**src/rtl/npc_pc_unit.sv**
```systemverilog
// Fetch-stage PC register and next-PC selector: resolves D-stage branches/jumps,
// exception entry and eret return into the next fetch address, and flags fetch AdEL.
module npc_pc_unit #(
  parameter logic [31:0] RESET_PC  = 32'h0000_3000,
  parameter logic [31:0] EXC_ENTRY = 32'h0000_4180,
  parameter logic [31:0] IM_BASE   = 32'h0000_3000,
  parameter logic [31:0] IM_LIMIT  = 32'h0000_6ffc
) (
  input  logic        clk,
  input  logic        reset,
  input  logic        stall,
  input  logic        req,
  input  logic        eret_d,
  input  logic [31:0] epc,
  input  logic [2:0]  br_type,
  input  logic        cmp_eq,
  input  logic [31:0] d_pc,
  input  logic [15:0] d_imm16,
  input  logic [25:0] d_index,
  input  logic [31:0] d_rs_val,
  output logic [31:0] f_pc,
  output logic        f_exc_adel,
  output logic [4:0]  f_exc_code,
  output logic        f_bd,
  output logic        f_kill,
  output logic        redirect
);

  typedef enum logic [2:0] {
    BR_NONE = 3'd0,
    BR_BEQ  = 3'd1,
    BR_BNE  = 3'd2,
    BR_J    = 3'd3,
    BR_JR   = 3'd4
  } br_type_e;

  localparam logic [4:0] EXC_ADEL = 5'd4;

  logic [31:0] pc_plus4;
  logic [31:0] d_pc_plus4;
  logic [31:0] br_offset;
  logic [31:0] br_target;
  logic [31:0] j_target;
  logic [31:0] cf_target;
  logic [31:0] next_pc;
  logic        is_cf;
  logic        taken;

  // Sequential wrap from 32'hFFFF_FFFC to 0 is intentional; the range check flags it.
  assign pc_plus4   = f_pc + 32'd4;
  assign d_pc_plus4 = d_pc + 32'd4;
  assign br_offset  = {{14{d_imm16[15]}}, d_imm16, 2'b00};
  assign br_target  = d_pc_plus4 + br_offset;
  assign j_target   = {d_pc_plus4[31:28], d_index, 2'b00};

  // NOTE: every output of an always_comb gets a default first, so no path leaves it unassigned (no latch).
  always_comb begin
    is_cf     = 1'b0;
    taken     = 1'b0;
    cf_target = pc_plus4;
    case (br_type)
      BR_BEQ: begin
        is_cf     = 1'b1;
        taken     = cmp_eq;
        cf_target = br_target;
      end
      BR_BNE: begin
        is_cf     = 1'b1;
        taken     = !cmp_eq;
        cf_target = br_target;
      end
      BR_J: begin
        is_cf     = 1'b1;
        taken     = 1'b1;
        cf_target = j_target;
      end
      BR_JR: begin
        is_cf     = 1'b1;
        taken     = 1'b1;
        cf_target = d_rs_val;
      end
      default: begin
        is_cf     = 1'b0;
        taken     = 1'b0;
        cf_target = pc_plus4;
      end
    endcase
  end

  // Exception entry beats a freeze; a frozen branch or eret is simply re-evaluated later.
  always_comb begin
    next_pc = pc_plus4;
    if (req)
      next_pc = EXC_ENTRY;
    else if (stall)
      next_pc = f_pc;
    else if (eret_d)
      next_pc = epc;
    else if (taken)
      next_pc = cf_target;
  end

  // NOTE: sequential state uses non-blocking assignments so all flops update from pre-edge values.
  always_ff @(posedge clk) begin
    if (reset)
      f_pc <= RESET_PC;
    else
      f_pc <= next_pc;
  end

  assign redirect   = !reset && (req || (!stall && (eret_d || taken)));
  assign f_bd       = is_cf && !req;
  assign f_kill     = eret_d && !stall && !req;
  assign f_exc_adel = (f_pc[1:0] != 2'b00) || (f_pc < IM_BASE) || (f_pc > IM_LIMIT);
  assign f_exc_code = f_exc_adel ? EXC_ADEL : 5'd0;

endmodule

```
**config.mk**
```make
export PLATFORM = asap7
export DESIGN_NAME = npc_pc_unit
export DESIGN_NICKNAME = d
export VERILOG_FILES = /design/src/rtl/npc_pc_unit.sv
export SDC_FILE = /design/constraint.sdc
export NUM_CORES = 1
export LEC_CHECK = 0
export ABC_AREA = 1
export BUFFER_PORTS_ARGS = -buffer_cell BUFx2_ASAP7_75t_R
export CAP_MARGIN = 25
export CORE_ASPECT_RATIO = 0.5
export CORE_MARGIN = 2
export CORE_UTILIZATION = 62
export CORNER = TC
export CTS_CLUSTER_SIZE = 30
export DETAILED_ROUTE_END_ITERATION = 16
export PLACE_DENSITY_LB_ADDON = 0.2
export SYNTH_ARGS = -nofsm -noshare
export SYNTH_HDL_FRONTEND = slang
export SYNTH_SLANG_ARGS = --single-unit
```
**constraint.sdc**
```tcl
# times in ps, capacitances in fF
create_clock -name clk -period 1032 [get_ports clk]
set_clock_uncertainty 5 [all_clocks]
set_input_delay 258 -clock clk [delete_from_list [all_inputs] [get_ports clk]]
set_output_delay 258 -clock clk [all_outputs]
set_load 2 [all_outputs]
```
# Yosys cells after proc, flatten, opt, wreduce, memory -nomap -nowiden
# Index checks and enable logic that the tools add are counted.
# totals
reg_bits	32
# classes
n_mux	8
addsub	3
magnitude_cmp	2
n_reduce_logical	18
n_eq_ne	5
# ops
cell	count
32-bit case mux with 3 select lines	1
32-bit by 3-bit adder with 32-bit output, second input constant	2
32-bit 2-to-1 mux	2
32-bit adder	1
32-bit by 15-bit > comparator with 1-bit output, second input constant	1
32-bit by 14-bit less-than comparator with 1-bit output, second input constant	1
15-bit 2-to-1 mux	2
3-bit by 2-bit equality test with 1-bit output, second input constant	2
2-bit OR reduction	3
1-bit logical AND	5
1-bit logical NOT	4
1-bit logical OR	4
4-bit OR reduction	1
3-bit by 1-bit equality test with 1-bit output, second input constant	1
3-bit equality test, second input constant	1
3-bit 2-to-1 mux	1
1-bit case mux with 3 select lines	1
2-bit by 1-bit != test with 1-bit output, second input constant	1
2-bit nonzero test	1
1-bit 2-to-1 mux	1

# Logic depth before layout (Yosys ltp)
# Gate-level depths: netlist of the first run.
# logic_depth
ltp_word	7
depth_mapped	19
depth_no_buf	18

# Worst setup path after synthesis of the first run
# OpenSTA, ideal clock, no wires.
# synth_path
path_kind	input to output
start	in br_type[0]
end	out redirect
setup_slack_ps	343.6
stages	7
path_buffers	1
arrival_time_ps	425.4
cell_sequence	INVx1 > AND3x1 > INVx1 > AND3x1 > BUFx2 > NOR2x1 > OA21x2
# synth_between
elab_chain_cells	7
elab_cells_between_ends	10
# synth_lines
element	line	rtl
start, declared	15	input logic [2:0] br_type,
3-bit equality test / 3-bit by 2-bit equality test with 1-bit output (equally long branches)	61	case (br_type)
2-bit OR reduction (no line)	--	
1-bit case mux with 3 select lines (*)	61	
1-bit logical OR (*)	111	assign redirect = !reset && (req || (!stall && (eret_d || taken)));
1-bit logical AND (*)	111	
1-bit logical OR (*)	111	
1-bit logical AND (*)	111	
end, declared	26	output logic redirect
# Every way passes the cells marked *; elsewhere a longest branch is shown, timed or not.

# Worst setup path after layout of the first run
# layout_path
start	in br_type[1]
end	out redirect
# The elaborated chain is that of the path after synthesis.

==> flow_results.xml, run 1 <==
<?xml version="1.0" encoding="UTF-8"?>
<metrics>
  <group name="clock_tree">
    <metric name="cts_tree" unit="">done</metric>
    <metric name="ctsResizeCount" unit="">0</metric>
    <metric name="cts.hold.buffers_added" unit="">0</metric>
    <metric name="numClockSinks" unit="">32</metric>
    <metric name="tritoncts_buffer_count" unit="">5</metric>
    <metric name="clk-insertion-delay-late" unit="ps">55</metric>
    <metric name="cts-root-to-sink-buffers" unit="">2</metric>
    <metric name="htree_levels" unit="">2</metric>
    <metric name="cts_root_buf" unit="">BUFx4</metric>
    <metric name="path_clk_slew" unit="ps">21</metric>
    <metric name="number_of_buffers_inserted_to_repair_setup_after_cts" unit="">0</metric>
  </group>
  <group name="global_route">
    <metric name="grt_pass1_vias" unit="">9407</metric>
    <metric name="grt_pass1_wl" unit="mm">4.762</metric>
    <metric name="grt_max_degree" unit="">42</metric>
    <metric name="grt_use_total" unit="%">11.54</metric>
    <metric name="grt-ovfl-total" unit="">0</metric>
  </group>
  <group name="setup_path">
    <metric name="regToRegStartpoint" unit="">f_pc[2]</metric>
    <metric name="rr_endpoint" unit="">f_pc[21]</metric>
    <metric name="timing_startpoint_of_the_critical_path" unit="">br_type[1]</metric>
    <metric name="worst_r2r_path_depth" unit="">15</metric>
    <metric name="worstSetupStartpointType" unit="">input pin</metric>
    <metric name="cp_capture_type" unit="">output port</metric>
    <metric name="crit_path_end" unit="">redirect</metric>
    <metric name="criticalPathCategory" unit="">input pin to output port</metric>
    <metric name="critPathArrivalTime" unit="ps">583</metric>
    <metric name="crit_required" unit="ps">769</metric>
    <metric name="critical_path.max_fanout" unit="">33</metric>
    <metric name="register_to_register_setup_slack" unit="ps">552</metric>
  </group>
  <group name="routing">
    <metric name="dr_wl_m4" unit="um">407</metric>
    <metric name="dr_total_vias" unit="">10210</metric>
    <metric name="first_drt_pass_iteration_count" unit="">4</metric>
    <metric name="postRouteAntennaNets" unit="">0</metric>
    <metric name="totalWireLength" unit="mm">3.089</metric>
    <metric name="via_per_inst" unit="">7.685</metric>
    <metric name="wire_per_inst" unit="um">2.326</metric>
    <metric name="m2Wirelength" unit="mm">1.153</metric>
    <metric name="detailed_route_drc_error_count" unit="">0</metric>
    <metric name="wl_m3" unit="mm">1.297</metric>
    <metric name="detailedRoute.firstIterationViolations" unit="">169</metric>
  </group>
  <group name="place">
    <metric name="numPortBuffers" unit="">183</metric>
    <metric name="postPlaceCellArea" unit="um2">127.4</metric>
    <metric name="gp_congestion" unit="">0.6030</metric>
    <metric name="detailedPlace.worstSlack" unit="ps">193.3</metric>
    <metric name="dp_hpwl" unit="mm">2.731</metric>
  </group>
  <group name="final_layout">
    <metric name="final.fill_count" unit="">1089</metric>
    <metric name="largest_register_ffs" unit="">32</metric>
    <metric name="postLayoutCellArea" unit="um2">128.2</metric>
    <metric name="top_library_cells_by_usage_in_the_layout_fill_and_taps_aside" unit="">184 x BUFx2, 181 x INVx1, 146 x NAND2x1, 139 x AOI21x1, 124 x NOR2x1</metric>
    <metric name="n_antenna_cell" unit="">0</metric>
    <metric name="layout_top_registers" unit="">f_pc (32)</metric>
    <metric name="finish.net_count" unit="">1405</metric>
    <metric name="synthToLayoutAreaGrowth" unit="%">11.09</metric>
    <metric name="share_of_cells_above_drive_strength_1" unit="%">26.79</metric>
    <metric name="registers.top_by_ff_count" unit="">f_pc</metric>
    <metric name="final_common_cell" unit="">BUFx2</metric>
  </group>
  <group name="power">
    <metric name="seq_power_share" unit="%">21.9</metric>
    <metric name="leakagePower" unit="nW">91.36</metric>
    <metric name="power.share.switching" unit="%">47.32</metric>
    <metric name="p_per_area" unit="nW/um2">1443</metric>
    <metric name="p_int" unit="W">0.00009736</metric>
    <metric name="total_switching_power" unit="W">0.00008754</metric>
    <metric name="vdd.ir_drop.worst" unit="mV">0.7540</metric>
    <metric name="power.combinational.fraction" unit="%">63.7</metric>
    <metric name="power.share.clock" unit="%">14.4</metric>
  </group>
  <group name="synthesis">
    <metric name="yosys_warnings" unit="">1</metric>
    <metric name="async_s_r_ff_share_synth" unit="%">0</metric>
    <metric name="yosys.cell_types.count" unit="">42</metric>
    <metric name="ys_ff_latch" unit="">32</metric>
    <metric name="synth-seq-area-share" unit="%">8.084</metric>
    <metric name="synth_top_area_share" unit="%">14.05</metric>
    <metric name="netlist_area" unit="um2">115.4</metric>
    <metric name="synth_flop_cell" unit="">DFFHQNx1</metric>
    <metric name="gate_count_after_technology_mapping" unit="">1104</metric>
    <metric name="synth.avg_cell_area" unit="um2">0.1046</metric>
    <metric name="synth.top_cells.by_area" unit="">AOI21x1 14%, NAND2x1 11%, OAI21x1 9.6%</metric>
    <metric name="synth_area_leader_cell" unit="">AOI21x1</metric>
  </group>
  <group name="hold_path">
    <metric name="holdCritPathClass" unit="">flop to flop</metric>
  </group>
  <group name="sta">
    <metric name="report.final.hold_viol_count" unit="">0</metric>
    <metric name="timing.hold.ws" unit="ps">56.92</metric>
    <metric name="slew-limit-headroom" unit="%">22.79</metric>
    <metric name="setup_viol" unit="">0</metric>
    <metric name="final_min_period_over_clock_period" unit="%">81.94</metric>
    <metric name="final_max_slew_viol_count" unit="">0</metric>
    <metric name="fmax" unit="GHz">1.183</metric>
    <metric name="setup_tns" unit="ps">0</metric>
    <metric name="timing.final.ws_setup" unit="ps">186.4</metric>
    <metric name="grt_setup_unrepaired" unit="">no</metric>
    <metric name="final_worst_path_period_need" unit="ps">845.6</metric>
    <metric name="max_slew.worst_pin.slew" unit="ps">247.1</metric>
  </group>
  <group name="floorplan">
    <metric name="die_height" unit="um">13.65</metric>
    <metric name="width_of_the_die" unit="um">23.30</metric>
    <metric name="design.die.area" unit="um2">317.9</metric>
    <metric name="num_io_pins" unit="">188</metric>
    <metric name="core.rowCount" unit="">35</metric>
    <metric name="start_util" unit="%">63.54</metric>
    <metric name="placeableCoreArea" unit="um2">181.7</metric>
  </group>
  <group name="run">
    <metric name="max-cap-violations" unit="">0</metric>
  </group>
  <group name="status">
    <metric name="run_status" unit="">complete, no violations</metric>
  </group>
</metrics>
worst max-delay path, cell delays in order:
cell and delay (ps):
BUFx2 18, INVx1 14, AND3x1 104, INVx1 41, AND3x1 50, NOR2x1 36, OA21x2 34, BUFx2 21
cells by family after synthesis:
kind of cell	Yosys count	share of synthesized area (%)
compound gates	368	37.21
xor+xnor	46	6.391
fa+ha+maj	3	0.3537
buf+inv	226	10.22
flops	32	8.084
other cells	1	0.03789
simple gates	428	37.70
power by group through the flow:
stage / Combinational [W] / Sequential (W) / Clock (W)
2_1_floorplan: 0.0000940 / 0.0000417 / 0
3_3_place_gp: 0.000116 / 0.0000419 / 0
3_5_place_dp: 0.000117 / 0.0000419 / 0
4_1_cts: 0.000117 / 0.0000405 / 0.0000264
5_1_grt: 0.000123 / 0.0000406 / 0.0000275
6_report: 0.000118 / 0.0000405 / 0.0000267
area by class of cell:
cell class,count,area [um2],area share [%]
multi-input combinational,845,94.26,73.51
tap,70,2.041,1.592
sequential,32,9.331,7.277
tie,4,0.1750,0.1364
clock buffer,7,0.7873,0.6140
inverter,186,8.209,6.401
timing repair buffer,184,13.43,10.47
routing by layer:
| metal | global-route usage, % | up-vias | part of all wire, % |
|---|---|---|---|
| M1 | - | 3963 | - |
| M5 | 4.665 | 0 | 7.4 |
| M7 | 0 | - | 0 |
| M4 | 2.755 | 157 | 13 |
| M2 | 28.07 | 5294 | 37 |
| M6 | 0 | 0 | 0 |
| M3 | 20.79 | 792 | 42 |
through the flow:
stage	total power, W	utilization [%]	instances
2_1_floorplan	0.0001357	-	1107
3_3_place_gp	0.0001577	70.15	1321
3_5_place_dp	0.0001591	70.15	1321
4_1_cts	0.0001843	70.59	1328
5_1_grt	0.0001915	70.59	1328
6_report	0.0001850	70.59	1328
worst min path at each step:
stage | slack [ps] | to | cells past startpoint | start
after floorplan | 53 | f_pc[4] | 1 | f_pc[4]
after global placement | 55 | f_pc[9] | 1 | f_pc[9]
after detailed placement | 55 | f_pc[5] | 1 | f_pc[5]
after CTS | 56 | f_pc[5] | 1 | f_pc[5]
after global routing | 59 | f_pc[9] | 1 | f_pc[9]
final | 57 | f_pc[9] | 1 | f_pc[9]
cells in the mapped netlist (2+ instances only):
cell      number
XOR2x2        39
NAND3x1       34
AND2x2        27
AO22x1        12
INVx2          5
OR2x2          4
NAND3x2        3
AOI211x1       2
NAND2x1      146
AO221x1       20
NAND2x2       12
AOI21x1      139
NOR2x1       124
AOI22x1        4
NOR3x1        19
OR3x1         11
DFFHQNx1      32
OA211x2        9
BUFx6f         3
OAI21x1       95
XNOR2x2        7
OA21x2        24
AOI221x1       9
AO32x1         2
AO21x1        50
AND3x1        27
BUFx2         28
BUFx4f         2
NOR2x2        12
MAJx2          2
INVx1        181
BUFx3          5
OR5x1          4
OR4x1          3
Power figures use the tool's default switching activity.
==> run 2: changes to the inputs <==
ABC_AREA = 0   (was 1)
CORE_UTILIZATION = 51   (was 62)
clock period = 760 ps   (was 1032 ps; I/O delays follow)
==> run 2 against run 1 <==
Total power is 22% higher. Non-clock buffer count increased by 4. Clock power is 30% higher. Routed wire length is 11% lower. Synthesized cell count fell by 24%.
==> flow_results.xml, run 2 <==
<?xml version="1.0" encoding="UTF-8"?>
<metrics>
  <group name="routing">
    <metric name="via_per_inst" unit="">8.510</metric>
    <metric name="dr_total_vias" unit="">8859</metric>
    <metric name="wire_per_inst" unit="um">2.653</metric>
    <metric name="postRouteAntennaNets" unit="">0</metric>
    <metric name="detailedRoute.firstIterationViolations" unit="">326</metric>
    <metric name="detailed_route_drc_error_count" unit="">0</metric>
    <metric name="first_drt_pass_iteration_count" unit="">4</metric>
    <metric name="totalWireLength" unit="mm">2.762</metric>
  </group>
  <group name="global_route">
    <metric name="grt_pass1_wl" unit="mm">4.158</metric>
    <metric name="grt_pass1_vias" unit="">7872</metric>
    <metric name="grt_max_degree" unit="">40</metric>
    <metric name="grt_use_total" unit="%">10.03</metric>
    <metric name="grt-ovfl-total" unit="">0</metric>
  </group>
  <group name="synthesis">
    <metric name="yosys_warnings" unit="">1</metric>
    <metric name="synth_flop_cell" unit="">DFFHQNx1</metric>
    <metric name="synth_most_common_cell" unit="">XNOR2x2</metric>
    <metric name="synth_top_area_share" unit="%">14.54</metric>
    <metric name="synth_area_leader_cell" unit="">XNOR2x2</metric>
    <metric name="synth-seq-area-share" unit="%">9.952</metric>
    <metric name="synth.avg_cell_area" unit="um2">0.1124</metric>
    <metric name="gate_count_after_technology_mapping" unit="">834</metric>
    <metric name="synth.top_cells.by_count" unit="">85 x XNOR2x2, 79 x INVx1, 69 x AO21x1</metric>
    <metric name="netlist_area" unit="um2">93.76</metric>
    <metric name="async_s_r_ff_share_synth" unit="%">0</metric>
    <metric name="ys_ff_latch" unit="">32</metric>
    <metric name="yosys.cell_types.count" unit="">38</metric>
    <metric name="synth.top_cells.by_area" unit="">XNOR2x2 15%, DFFHQNx1 10%, AO21x1 6.4%</metric>
  </group>
  <group name="hold_path">
    <metric name="holdCritPathClass" unit="">flop to flop</metric>
  </group>
  <group name="final_layout">
    <metric name="layout_top_registers" unit="">f_pc (32)</metric>
    <metric name="synthToLayoutAreaGrowth" unit="%">13.11</metric>
    <metric name="final_cell_count_no_fill" unit="">1041</metric>
    <metric name="registers.top_by_ff_count" unit="">f_pc</metric>
    <metric name="n_antenna_cell" unit="">0</metric>
    <metric name="finish.net_count" unit="">1119</metric>
    <metric name="share_of_cells_above_drive_strength_1" unit="%">47.58</metric>
    <metric name="postLayoutCoreUtil" unit="%">60.44</metric>
    <metric name="top_library_cells_by_usage_in_the_layout_fill_and_taps_aside" unit="">185 x BUFx2, 85 x XNOR2x2, 79 x INVx1, 69 x AO21x1, 49 x AND3x1</metric>
    <metric name="largest_register_ffs" unit="">32</metric>
    <metric name="final_common_cell" unit="">BUFx2</metric>
  </group>
  <group name="floorplan">
    <metric name="design.die.area" unit="um2">314.9</metric>
    <metric name="placeableCoreArea" unit="um2">175.5</metric>
    <metric name="core.rowCount" unit="">34</metric>
    <metric name="width_of_the_die" unit="um">23.18</metric>
    <metric name="die_height" unit="um">13.59</metric>
    <metric name="start_util" unit="%">53.43</metric>
    <metric name="num_io_pins" unit="">188</metric>
  </group>
  <group name="sta">
    <metric name="slew-limit-headroom" unit="%">34.35</metric>
    <metric name="timing.final.ws_setup" unit="ps">124.4</metric>
    <metric name="grt_setup_unrepaired" unit="">no</metric>
    <metric name="fmax" unit="GHz">1.573</metric>
    <metric name="timing.hold.ws" unit="ps">65.19</metric>
    <metric name="final_min_period_over_clock_period" unit="%">83.63</metric>
    <metric name="setup_viol" unit="">0</metric>
    <metric name="setup_tns" unit="ps">0</metric>
    <metric name="max_slew.worst_pin.slew" unit="ps">210.1</metric>
    <metric name="report.final.hold_viol_count" unit="">0</metric>
    <metric name="final_worst_path_period_need" unit="ps">635.6</metric>
    <metric name="final_max_slew_viol_count" unit="">0</metric>
  </group>
  <group name="setup_path">
    <metric name="crit_buf_inv" unit="">1</metric>
    <metric name="max_stage_delay" unit="ps">70</metric>
    <metric name="crit_chain" unit="">BUFx2 &gt; AND3x1 &gt; AND4x1 &gt; AND5x1 &gt; AND5x1 &gt; OAI21x1 &gt; OR4x1 &gt; OAI21x1 &gt; AND3x1 &gt; AO21x1 &gt; XNOR2x2 &gt; AO21x1 &gt; AO32x1</metric>
    <metric name="cpMaxStageDelayCell" unit="">AND5x1</metric>
    <metric name="cp_capture_type" unit="">flop</metric>
    <metric name="critPathArrivalTime" unit="ps">681</metric>
    <metric name="crit_family" unit="">simple AND/OR/NAND/NOR gates</metric>
    <metric name="crit_required" unit="ps">806</metric>
    <metric name="worstSetupStartpointType" unit="">input pin</metric>
    <metric name="critical_path.max_fanout" unit="">10</metric>
    <metric name="criticalPathCategory" unit="">input pin to flop</metric>
  </group>
  <group name="power">
    <metric name="p_per_area" unit="nW/um2">2124</metric>
    <metric name="vdd.ir_drop.worst" unit="mV">0.9709</metric>
    <metric name="leakagePower" unit="nW">85.38</metric>
  </group>
  <group name="clock_tree">
    <metric name="path_clk_slew" unit="ps">21</metric>
    <metric name="cts_tree" unit="">done</metric>
    <metric name="number_of_buffers_inserted_to_repair_setup_after_cts" unit="">0</metric>
    <metric name="cts-root-to-sink-buffers" unit="">2</metric>
    <metric name="cts_root_buf" unit="">BUFx4</metric>
    <metric name="clk-insertion-delay-late" unit="ps">56</metric>
    <metric name="htree_levels" unit="">2</metric>
    <metric name="numClockSinks" unit="">32</metric>
    <metric name="cts.hold.buffers_added" unit="">0</metric>
    <metric name="ctsResizeCount" unit="">0</metric>
    <metric name="tritoncts_buffer_count" unit="">5</metric>
  </group>
  <group name="place">
    <metric name="dp_hpwl" unit="mm">2.281</metric>
    <metric name="numPortBuffers" unit="">183</metric>
    <metric name="detailedPlace.worstSlack" unit="ps">63.55</metric>
    <metric name="place_inst" unit="">1033</metric>
    <metric name="gp_congestion" unit="">0.5925</metric>
  </group>
  <group name="run">
    <metric name="max-cap-violations" unit="">0</metric>
  </group>
  <group name="status">
    <metric name="run_status" unit="">complete, no violations</metric>
  </group>
</metrics>
run 2: cell count changes in the layout (fill, tap and decap cells not counted), sizes merged, moves of 29 or more:
cell,previous run,this run
AOI21,139,13
NAND2,158,42
NOR2,136,23
INV,186,79
XNOR2,7,85
OAI21,95,23
AND4,1,30
run 2: cell families (layout without fill, tap and decap cells):
group / after synthesis / after routing / synth area share (%)
AND/OR/NAND/NOR: 288 / 288 / 29.19
buffers and inverters: 139 / 275 / 8.350
XOR/XNOR: 105 / 105 / 17.96
other: 1 / 4 / 0.04665
adder cells (fa/ha/maj): 4 / 4 / 0.5598
flip-flops: 32 / 32 / 9.952
AO/OA/AOI/OAI: 265 / 265 / 33.94
run 2: worst reg2reg max path: cells and delay by family, from the launching register on:
family / cells / stage delay, ps
DFF: 1 / 74
AOI/OAI and AO/OA: 3 / 96
and+or+nand+nor: 9 / 422
run 2: worst paths after layout:
kind | startpoint | end | slack, ps | depth (start not counted)
hold / removal | f_pc[7] | f_pc[7] | 65 | 1
setup reg to reg | f_pc[5] | f_pc[29] | 158 | 12
hold reg to reg | f_pc[7] | f_pc[7] | 65 | 1
setup / recovery | d_pc[10] | f_pc[28] | 124 | 13
run 2: per-layer routing:
| layer | track usage [%] | wire [um] | part of all wire (%) |
|---|---|---|---|
| M7 | 0 | 0 | 0 |
| M6 | 0 | 0 | 0 |
| M5 | 4.986 | 238 | 8.6 |
| M4 | 3.000 | 311 | 11 |
| M3 | 17.68 | 1151 | 42 |
| M2 | 23.48 | 1060 | 38 |
run 2: through the flow:
step,power (W),area [um2]
6_report,0.0002252,106.1
5_1_grt,0.0002322,106.1
4_1_cts,0.0002244,106.1
2_1_floorplan,0.0001628,93.90
3_5_place_dp,0.0001916,105.3
3_3_place_gp,0.0001907,105.3
run 2: final cells by class:
type                       count  area [um2]
timing repair buffer         188       13.78
fill                        1026       69.43
clock buffer                   8      0.7727
tap                           68       1.983
multi-input combinational    662       76.56
inverter                      79       3.455
sequential                    32       9.331
tie                            4      0.1750
run 2: report_power, final:
part / internal [W] / leakage, nW / switching [W] / total [W]
sequential: 0.0000525 / 7.14 / 0.00000345 / 0.0000560
clock: 0.0000169 / 0.870 / 0.0000177 / 0.0000346
combinational: 0.0000707 / 77.4 / 0.0000639 / 0.000135
==> run 3: changes to the inputs <==
clock period = 570 ps   (was 760 ps; I/O delays follow)
==> run 3 against run 2 <==
Total power grew 49%. Sequential power grew 32%. Highest routed layer unchanged. Largest power group unchanged. Hold slack lost 0.20 ps. Final cell count grew 8.4%. Non-clock buffer count grew 87. Setup slack lost 110 ps.
==> flow_results.xml, run 3 (same netlist as run 2, synthesis figures left out) <==
<?xml version="1.0" encoding="UTF-8"?>
<metrics>
  <group name="status">
    <metric name="run_status" unit="">complete, no violations</metric>
  </group>
  <group name="final_layout">
    <metric name="final_cell_count_no_fill" unit="">1128</metric>
    <metric name="top_library_cells_by_usage_in_the_layout_fill_and_taps_aside" unit="">183 x BUFx2, 86 x BUFx3, 85 x XNOR2x2, 79 x INVx1, 69 x AO21x1</metric>
    <metric name="n_antenna_cell" unit="">0</metric>
    <metric name="postLayoutCellArea" unit="um2">114.9</metric>
    <metric name="share_of_cells_above_drive_strength_1" unit="%">52.26</metric>
    <metric name="finish.net_count" unit="">1206</metric>
    <metric name="registers.top_by_ff_count" unit="">f_pc</metric>
    <metric name="largest_register_ffs" unit="">32</metric>
    <metric name="synthToLayoutAreaGrowth" unit="%">22.59</metric>
    <metric name="final_common_cell" unit="">BUFx2</metric>
    <metric name="final.fill_count" unit="">1036</metric>
    <metric name="layout_top_registers" unit="">f_pc (32)</metric>
  </group>
  <group name="power">
    <metric name="p_per_area" unit="nW/um2">2929</metric>
    <metric name="leakagePower" unit="nW">99.42</metric>
    <metric name="vdd.ir_drop.worst" unit="mV">1.728</metric>
  </group>
  <group name="run">
    <metric name="max-cap-violations" unit="">0</metric>
  </group>
  <group name="clock_tree">
    <metric name="path_clk_slew" unit="ps">22</metric>
    <metric name="clk-insertion-delay-late" unit="ps">57</metric>
    <metric name="cts_root_buf" unit="">BUFx4</metric>
    <metric name="ctsResizeCount" unit="">0</metric>
    <metric name="number_of_buffers_inserted_to_repair_setup_after_cts" unit="">0</metric>
    <metric name="htree_levels" unit="">2</metric>
    <metric name="cts.hold.buffers_added" unit="">0</metric>
    <metric name="cts-root-to-sink-buffers" unit="">2</metric>
    <metric name="tritoncts_buffer_count" unit="">5</metric>
    <metric name="numClockSinks" unit="">32</metric>
    <metric name="cts_tree" unit="">done</metric>
  </group>
  <group name="routing">
    <metric name="postRouteAntennaNets" unit="">0</metric>
    <metric name="via_per_inst" unit="">8.176</metric>
    <metric name="detailedRoute.firstIterationViolations" unit="">270</metric>
    <metric name="detailed_route_drc_error_count" unit="">0</metric>
    <metric name="totalWireLength" unit="mm">2.860</metric>
    <metric name="dr_total_vias" unit="">9223</metric>
    <metric name="wire_per_inst" unit="um">2.535</metric>
    <metric name="first_drt_pass_iteration_count" unit="">4</metric>
  </group>
  <group name="setup_path">
    <metric name="critical_path.max_fanout" unit="">4</metric>
    <metric name="crit_buf_inv" unit="">0</metric>
    <metric name="cp.depth" unit="">12</metric>
    <metric name="worst_r2r_path_depth" unit="">12</metric>
    <metric name="crit_family" unit="">simple AND/OR/NAND/NOR gates</metric>
    <metric name="cp_capture_type" unit="">flop</metric>
    <metric name="crit_required" unit="ps">618</metric>
    <metric name="crit_chain" unit="">OR5x1 &gt; OR3x1 &gt; OR5x1 &gt; OR3x1 &gt; OR2x2 &gt; OR3x1 &gt; OR3x1 &gt; OR2x2 &gt; OR3x1 &gt; AO21x1 &gt; OA211x2 &gt; OA211x2</metric>
    <metric name="worstSetupStartpointType" unit="">flop</metric>
    <metric name="critPathArrivalTime" unit="ps">600</metric>
    <metric name="cpMaxStageDelayCell" unit="">DFFHQNx1</metric>
    <metric name="timing.critical_path.mode_cell" unit="">OR3x1</metric>
    <metric name="max_stage_delay" unit="ps">66</metric>
    <metric name="criticalPathCategory" unit="">flop to flop</metric>
  </group>
  <group name="sta">
    <metric name="final_min_period_over_clock_period" unit="%">96.90</metric>
    <metric name="timing.hold.ws" unit="ps">64.99</metric>
    <metric name="final_worst_path_period_need" unit="ps">552.3</metric>
    <metric name="fmax" unit="GHz">1.811</metric>
    <metric name="setup_viol" unit="">0</metric>
    <metric name="report.final.hold_viol_count" unit="">0</metric>
    <metric name="slew-limit-headroom" unit="%">50.11</metric>
    <metric name="final_max_slew_viol_count" unit="">0</metric>
    <metric name="max_slew.worst_pin.slew" unit="ps">159.6</metric>
    <metric name="grt_setup_unrepaired" unit="">no</metric>
  </group>
  <group name="floorplan">
    <metric name="design.die.area" unit="um2">314.9</metric>
    <metric name="num_io_pins" unit="">188</metric>
    <metric name="width_of_the_die" unit="um">23.18</metric>
    <metric name="die_height" unit="um">13.59</metric>
    <metric name="placeableCoreArea" unit="um2">175.5</metric>
    <metric name="start_util" unit="%">53.43</metric>
    <metric name="core.rowCount" unit="">34</metric>
  </group>
  <group name="place">
    <metric name="postPlaceCellArea" unit="um2">113.7</metric>
    <metric name="dp_hpwl" unit="mm">2.403</metric>
    <metric name="place_inst" unit="">1120</metric>
    <metric name="gp_congestion" unit="">0.6019</metric>
    <metric name="numPortBuffers" unit="">183</metric>
  </group>
  <group name="global_route">
    <metric name="grt_use_total" unit="%">10.45</metric>
    <metric name="grt-ovfl-total" unit="">0</metric>
    <metric name="grt_pass1_wl" unit="mm">4.312</metric>
    <metric name="grt_max_degree" unit="">37</metric>
    <metric name="grt_pass1_vias" unit="">8304</metric>
  </group>
  <group name="hold_path">
    <metric name="holdCritPathClass" unit="">flop to flop</metric>
    <metric name="min_path_cells" unit="">1</metric>
  </group>
</metrics>
==> run 3: worst register-to-register path: stages (launching register included) <==
cell,delay (ps)
DFFHQNx1,66
OR5x1,52
OR3x1,42
OR5x1,61
OR3x1,42
OR2x2,32
OR3x1,42
OR3x1,41
OR2x2,31
OR3x1,41
AO21x1,28
OA211x2,35
OA211x2,32
==> run 3: final timing paths <==
| kind | from | end | slack (ps) |
|---|---|---|---|
| worst min-delay path | f_pc[7] | f_pc[7] | 65 |
| worst max register to register | f_pc[3] | f_pc[29] | 18 |
| worst max-delay path | f_pc[3] | f_pc[29] | 18 |
| worst min register to register | f_pc[7] | f_pc[7] | 65 |
==> run 3: metrics by stage <==
stage / util (%) / setup slack [ps] / TNS, ps / power [W]
2_1_floorplan: - / -7.396 / -8.043 / 0.0002181
3_3_place_gp: 64.81 / -14.87 / -80.92 / 0.0002683
3_5_place_dp: 64.81 / -20.34 / -119.7 / 0.0002701
4_1_cts: 65.50 / 19.08 / 0 / 0.0003355
5_1_grt: 65.50 / 2.227 / 0 / 0.0003464
6_report: 65.50 / 17.68 / 0 / 0.0003367
==> run 3: final cells by class <==
type                       count  area [um2]  area share [%]
multi-input combinational    662       77.04           67.02
sequential                    32       9.331           8.118
timing repair buffer         275       21.74           18.91
clock buffer                   7       1.152           1.002
clock inverter                 1     0.07290         0.06342
tap                           68       1.983           1.725
tie                            4      0.1750          0.1522
inverter                      79       3.455           3.006
==> run 3: metal layers <==
layer,vias to the layer above,GRT usage [%],wire [um]
M7,-,0,0
M6,0,0,0
M3,716,18.75,1201
M5,0,5.326,249
M2,4823,25.06,1078
M4,166,1.943,330
M1,3518,-,-
==> run 3: power by group <==
part	internal (W)	total, W	leakage [nW]	switching (W)
sequential	0.0000699	0.0000739	7.14	0.00000394
clock	0.0000413	0.0000678	1.70	0.0000265
combinational	0.000106	0.000195	90.6	0.0000892
